## src/rtl/pool1_exec_pkg.sv

```systemverilog
// Shared constants and types for the S2 (2x2 / stride-2 signed max pooling) stage.
// These values are the defaults that pool1_exec and pool_unit take for their parameters.
package pool1_exec_pkg;

  localparam int DW_C    = 16;
  localparam int C1_SIZE = 28;
  localparam int S2_SIZE = C1_SIZE / 2;
  localparam int S2_AW   = 8;
  localparam int NCH     = 6;

  // Pixel position of the current beat, produced once by the counter logic and fanned out to every channel.
  typedef struct packed {
    logic beat;
    logic col_odd;
    logic row_odd;
  } beat_ctrl_t;

endpackage

```

## src/rtl/pool1_exec_pool_unit.sv

```systemverilog
// One channel of S2 max pooling: horizontal pair register, half-width line buffer, vertical max.
// Build option POOL1_RELU_EN clamps negative pooled results to zero before they are registered.
module pool_unit
  import pool1_exec_pkg::*;
#(
  parameter int DW    = DW_C,
  parameter int IMG_W = C1_SIZE,
  parameter int HW    = $clog2(IMG_W) - 1
) (
  input  logic          clk,
  input  logic          rst_n,
  input  beat_ctrl_t    ctrl,
  input  logic [HW-1:0] half_col,
  input  logic [DW-1:0] d,
  output logic [DW-1:0] q
);

  logic [DW-1:0] hreg;
  logic [DW-1:0] hmax;
  logic [DW-1:0] res;
  logic [DW-1:0] lbuf [IMG_W/2];

  function automatic logic [DW-1:0] smax(input logic [DW-1:0] a, input logic [DW-1:0] b);
    return ($signed(a) > $signed(b)) ? a : b;
  endfunction

  assign hmax = smax(hreg, d);
  assign res  = smax(lbuf[half_col], hmax);

  // The line buffer and the pair register are not reset: after a reset the next frame overwrites them before it reads them.
  always_ff @(posedge clk) begin
    if (ctrl.beat && !ctrl.col_odd)
      hreg <= d;
    if (ctrl.beat && ctrl.col_odd && !ctrl.row_odd)
      lbuf[half_col] <= hmax;
  end

  always_ff @(posedge clk) begin
    if (!rst_n) begin
      q <= '0;
    end else if (ctrl.beat && ctrl.col_odd && ctrl.row_odd) begin
`ifdef POOL1_RELU_EN
      q <= res[DW-1] ? '0 : res;
`else
      q <= res;
`endif
    end
  end

endmodule

```

## src/rtl/pool1_exec.sv

```systemverilog
// S2 subsampling stage: raster pixel counters, pooled address/strobe generation, and six pool_unit channels.
// Build option POOL1_RELU_EN (see pool_unit) applies ReLU to the pooled results.
module pool1_exec
  import pool1_exec_pkg::*;
#(
  parameter int DW    = DW_C,
  parameter int IMG_W = C1_SIZE,
  parameter int IMG_H = C1_SIZE,
  parameter int AW    = S2_AW
) (
  input  logic          clk,
  input  logic          rst_n,
  input  logic          frame_sync,
  input  logic          f2_wr_en,
  input  logic [DW-1:0] f2_1_wdata,
  input  logic [DW-1:0] f2_2_wdata,
  input  logic [DW-1:0] f2_3_wdata,
  input  logic [DW-1:0] f2_4_wdata,
  input  logic [DW-1:0] f2_5_wdata,
  input  logic [DW-1:0] f2_6_wdata,
  output logic          s2_wr_en,
  output logic [AW-1:0] s2_waddr,
  output logic [DW-1:0] s2_1_wdata,
  output logic [DW-1:0] s2_2_wdata,
  output logic [DW-1:0] s2_3_wdata,
  output logic [DW-1:0] s2_4_wdata,
  output logic [DW-1:0] s2_5_wdata,
  output logic [DW-1:0] s2_6_wdata,
  output logic          frame_done
);

  localparam int CW = $clog2(IMG_W);
  localparam int RW = $clog2(IMG_H);

  logic [CW-1:0] col;
  logic [RW-1:0] row;
  logic [CW-1:0] ecol;
  logic [RW-1:0] erow;
  logic          emit;
  logic          last_pix;
  logic [AW-1:0] addr_next;
  beat_ctrl_t    ctrl;
  logic [DW-1:0] din  [NCH];
  logic [DW-1:0] dout [NCH];

  // frame_sync redefines the current beat as pixel (0,0), so datapath and address use the effective position.
  assign ecol     = frame_sync ? '0 : col;
  assign erow     = frame_sync ? '0 : row;
  assign last_pix = (ecol == CW'(IMG_W - 1)) && (erow == RW'(IMG_H - 1));
  assign emit     = f2_wr_en && ecol[0] && erow[0];
  assign addr_next = AW'(32'(erow >> 1) * 32'(IMG_W / 2) + 32'(ecol >> 1));

  assign ctrl.beat    = f2_wr_en;
  assign ctrl.col_odd = ecol[0];
  assign ctrl.row_odd = erow[0];

  always_ff @(posedge clk) begin
    if (!rst_n) begin
      col        <= '0;
      row        <= '0;
      s2_wr_en   <= 1'b0;
      frame_done <= 1'b0;
      s2_waddr   <= '0;
    end else begin
      s2_wr_en   <= emit;
      frame_done <= emit && last_pix;
      if (emit)
        s2_waddr <= addr_next;
      if (f2_wr_en) begin
        if (ecol == CW'(IMG_W - 1)) begin
          col <= '0;
          row <= (erow == RW'(IMG_H - 1)) ? '0 : erow + RW'(1);
        end else begin
          col <= ecol + CW'(1);
          row <= erow;
        end
      end else if (frame_sync) begin
        col <= '0;
        row <= '0;
      end
    end
  end

  assign din[0] = f2_1_wdata;
  assign din[1] = f2_2_wdata;
  assign din[2] = f2_3_wdata;
  assign din[3] = f2_4_wdata;
  assign din[4] = f2_5_wdata;
  assign din[5] = f2_6_wdata;

  for (genvar g = 0; g < NCH; g++) begin : g_ch
    pool_unit #(
      .DW    (DW),
      .IMG_W (IMG_W),
      .HW    (CW - 1)
    ) u_pool (
      .clk      (clk),
      .rst_n    (rst_n),
      .ctrl     (ctrl),
      .half_col (ecol[CW-1:1]),
      .d        (din[g]),
      .q        (dout[g])
    );
  end

  assign s2_1_wdata = dout[0];
  assign s2_2_wdata = dout[1];
  assign s2_3_wdata = dout[2];
  assign s2_4_wdata = dout[3];
  assign s2_5_wdata = dout[4];
  assign s2_6_wdata = dout[5];

endmodule

```

## config.mk

```make
export PLATFORM = asap7
export DESIGN_NAME = pool1_exec
export DESIGN_NICKNAME = d
export VERILOG_FILES = /design/src/rtl/pool1_exec_pkg.sv /design/src/rtl/pool1_exec_pool_unit.sv /design/src/rtl/pool1_exec.sv
export SDC_FILE = /design/constraint.sdc
export NUM_CORES = 2
export LEC_CHECK = 0
export BUFFER_PORTS_ARGS = -buffer_cell BUFx2_ASAP7_75t_R
export CELL_PAD_IN_SITES_DETAIL_PLACEMENT = 1
export CELL_PAD_IN_SITES_GLOBAL_PLACEMENT = 2
export CORE_UTILIZATION = 30
export CORNER = TC
export CTS_CLUSTER_DIAMETER = 50
export DETAILED_ROUTE_END_ITERATION = 8
export PLACE_DENSITY = 0.69
export SYNTH_ARGS = -nofsm -noshare
export SYNTH_HDL_FRONTEND = slang
export SYNTH_SLANG_ARGS = --single-unit
export TNS_END_PERCENT = 20
```

## constraint.sdc

```tcl
# times in ps, capacitances in fF
create_clock -name clk -period 1110 [get_ports clk]
set_input_delay 111 -clock clk [delete_from_list [all_inputs] [get_ports clk]]
set_output_delay 111 -clock clk [all_outputs]
set_load 2 [all_outputs]
```

==> results.ini <==
[job]
cap_viol_max_count = 0

[place]
gp_congestion = 0.570
portBuffers = 205
post-place-cells = 9387
dp_slack_ps = 232
place_hpwl_mm = 21.5

[yosys]
yosysWarnings = 1
yosys.area.top_type = DFFHQNx1
yosysSeqAreaShare_pct = 38.9
synth_cell_types = 48
synth-seq-cells = 1556
syn_inst = 9192
async_flop_share_pct = 0
ys_top_cells_by_area = DFFHQNx1 (39%), OA21x2 (13%), NAND2x1 (11%)
synth_top_area_share_pct = 38.9
syn_area_um2 = 1170
syn-num-nets = 9293
syn_area_per_cell_um2 = 0.127
synthFlopType = DFFHQNx1

[critical_path]
r2r_slack_ps = 246
crit_type = reg2reg
worstRegToRegCells = 14
required_ps = 1206
cp-end-kind = flip-flop
cp_common_cell = AO221x1
r2r-start = col[2]
crit_path_max_incr_delay_ps = 101
cp-start-kind = flip-flop
worstPathCellList = NOR2x1, BUFx24, BUFx24, OA211x2, OR3x1, OA211x2, AO221x1, XNOR2x2, AND5x1, AO221x1, AO221x1, NAND2x1, AO21x1, OA21x2
reg2reg_to = g_ch[3].u_pool.q[5]
cp.arrival_ps = 960
cpMaxStageDelayCell = DFFHQNx3
crit_fanout = 110

[final_layout]
post-route-util_pct = 31.1
area_growth_pct = 3.30
drive_gt1_share_pct = 36.5
final_cells = 9543
final_common_cell = DFFHQNx1
most-common-layout-cells = DFFHQNx1 (1553), OA21x2 (1510), NAND2x1 (1484)
antenna_cells = 0
nets = 8885

[detailed_routing]
vias = 85500
route.detailed.wl_per_inst_um = 3.70
antenna_left = 0
m3_length_mm = 18.0
first_pass_iters = 4
first_iter_violations = 1674
dr_wl_m4_mm = 2.05
drcViolationCount = 0
top_layer_used = M5
vias_per_cell = 8.96
wl_mm = 35.3
wl_m2_mm = 14.6

[clock_tree]
holdBufCountCts = 0
path_clk_slew_ps = 17
cts_buffers = 86
clkLatencyLatePin_ps = 109
cts_tree = built
cts_root_buffer = BUFx16f
post_cts_resized = 0
cts_setup_buffers = 0
clk_path_buf_depth = 3
clock-sinks = 1556
cts_htree_levels = 3

[pwr]
leakagePower_nw = 1280
p_comb_share_pct = 19.4
switchingPower_mw = 1.13
swShare_pct = 27.2
vdd_drop_max_uv = 1850
p_int_mw = 3.02
pwr-share-seq_pct = 43.3
power.density_nw_per_um2 = 3440
clkPwrFrac_pct = 37.3

[global_route]
grtUsageTotal_pct = 9.84
grt_max_degree = 142
overflow = 0
grt_pass1_vias = 76800
grt_pass1_wl_mm = 49.9

[die]
coreArea_um2 = 3870
start_util_pct = 30.1
rows = 230
die_w_um = 64.3
die_y_um = 64.3
ios = 206
die_area_um2 = 4140

[hold_path]
hold_end = g_ch[0].u_pool.hreg[15]
hold_path_class = in2reg
hp-start = f2_1_wdata[15]
min_delay_path_depth = 2

[sta]
setup_tns_ps = 0
worst_slack_ps = 246
final_max_slew_viol_count = 0
min_period_ps = 864
skew_ps = 13.4
setup_viol = 0
post-route-period-util_pct = 77.8
rsz0062_at_grt = false
max_freq_ghz = 1.16
worst_slew_pin_slew_ps = 306
final_hold_viol_count = 0
max_slew_margin_pct = 4.32

[outcome]
outcome = finished, final reports clean

==> per-layer routing <==
metal  vias up  track usage [%]
M1       30500                -
M3        3880             21.4
M7           -                0
M6           0                0
M4         422             1.07
M2       50700             23.7
M5           0             1.20
==> critical path: cells and delay by family (launching register included) <==
family,cells,cell delay (ps)
flip-flops,1,101
buffers and inverters,2,82
AND/OR/NAND/NOR,4,176
XOR/XNOR,1,39
AO/OA/AOI/OAI,7,355
==> cells by family (layout without fill, tap and decap cells) <==
kind of cell / Yosys count / in the layout / synth area share [%]
compound gates: 3407 / 3407 / 31.2
flops: 1556 / 1556 / 38.9
buf+inv: 1453 / 1112 / 7.71
simple gates: 2593 / 2593 / 19.8
fa+ha+maj: 49 / 49 / 0.558
xor+xnor: 134 / 134 / 1.85
==> registers in the layout, summed over array words and instances, names as in the netlist <==
register          flops
col                   5
frame_done            1
g_ch.u_pool.hreg     96
g_ch.u_pool.lbuf   1344
g_ch.u_pool.q        96
row                   5
s2_waddr              8
s2_wr_en              1
==> power by group through the flow <==
| stage | sequential, mW | clock, mW | combinational [mW] |
|---|---|---|---|
| after floorplan | 1.84 | 0 | 0.704 |
| after global placement | 1.85 | 0 | 0.795 |
| after detailed placement | 1.85 | 0 | 0.802 |
| after CTS | 1.80 | 1.55 | 0.805 |
| after global routing | 1.80 | 1.60 | 0.837 |
| final | 1.80 | 1.54 | 0.804 |
==> how the worst max path moves through the flow <==
stage | startpoint | end | slack [ps]
2_1_floorplan | f2_2_wdata[14] | g_ch[1].u_pool.q[10] | 462
3_3_place_gp | frame_sync | g_ch[3].u_pool.q[3] | 240
3_5_place_dp | frame_sync | g_ch[3].u_pool.q[5] | 232
4_1_cts | col[1] | g_ch[4].u_pool.q[11] | 276
5_1_grt | col[2] | g_ch[3].u_pool.q[5] | 228
6_report | col[2] | g_ch[3].u_pool.q[5] | 246
==> Yosys cell counts (all sizes together) (3+ instances only) <==
library cell / instances
DFFHQN: 1556
OA21: 1510
NAND2: 1486
BUF: 866
AO21: 802
INV: 587
OA211: 459
AND2: 380
AOI21: 203
AND3: 200
NOR2: 170
OR3: 143
OAI21: 115
AO221: 103
XNOR2: 101
OR2: 67
AND4: 55
MAJ: 48
OR4: 46
AO32: 38
OA22: 35
XOR2: 33
AO222: 31
AOI211: 30
AND5: 18
AOI22: 17
OR5: 16
AO22: 15
AOI221: 14
OAI22: 13
NOR3: 7
OA222: 7
AO211: 5
NAND3: 5
OA221: 3
OA31: 3
OA33: 3
==> area by class of cell <==
class / instances / area (um2)
Timing Repair Buffer: 370 / 34.8
Multi-Input combinational cell: 6183 / 622
Sequential cell: 1556 / 454
Fill cell: 20200 / 2670
Tap cell: 692 / 20.2
Clock inverter: 16 / 1.55
Inverter: 587 / 25.8
Clock buffer: 139 / 46.0
==> per-stage QoR <==
stage               hold slack [ps]  power (mW)  instance area [um2]
CTS                            5.76        4.16                 1200
detailed placement             64.1        2.65                 1160
global route                   16.9        4.24                 1200
floorplan                      62.7        2.55                 1170
global placement               63.8        2.65                 1160
finish                         29.4        4.14                 1200
Power figures use the tool's default switching activity.
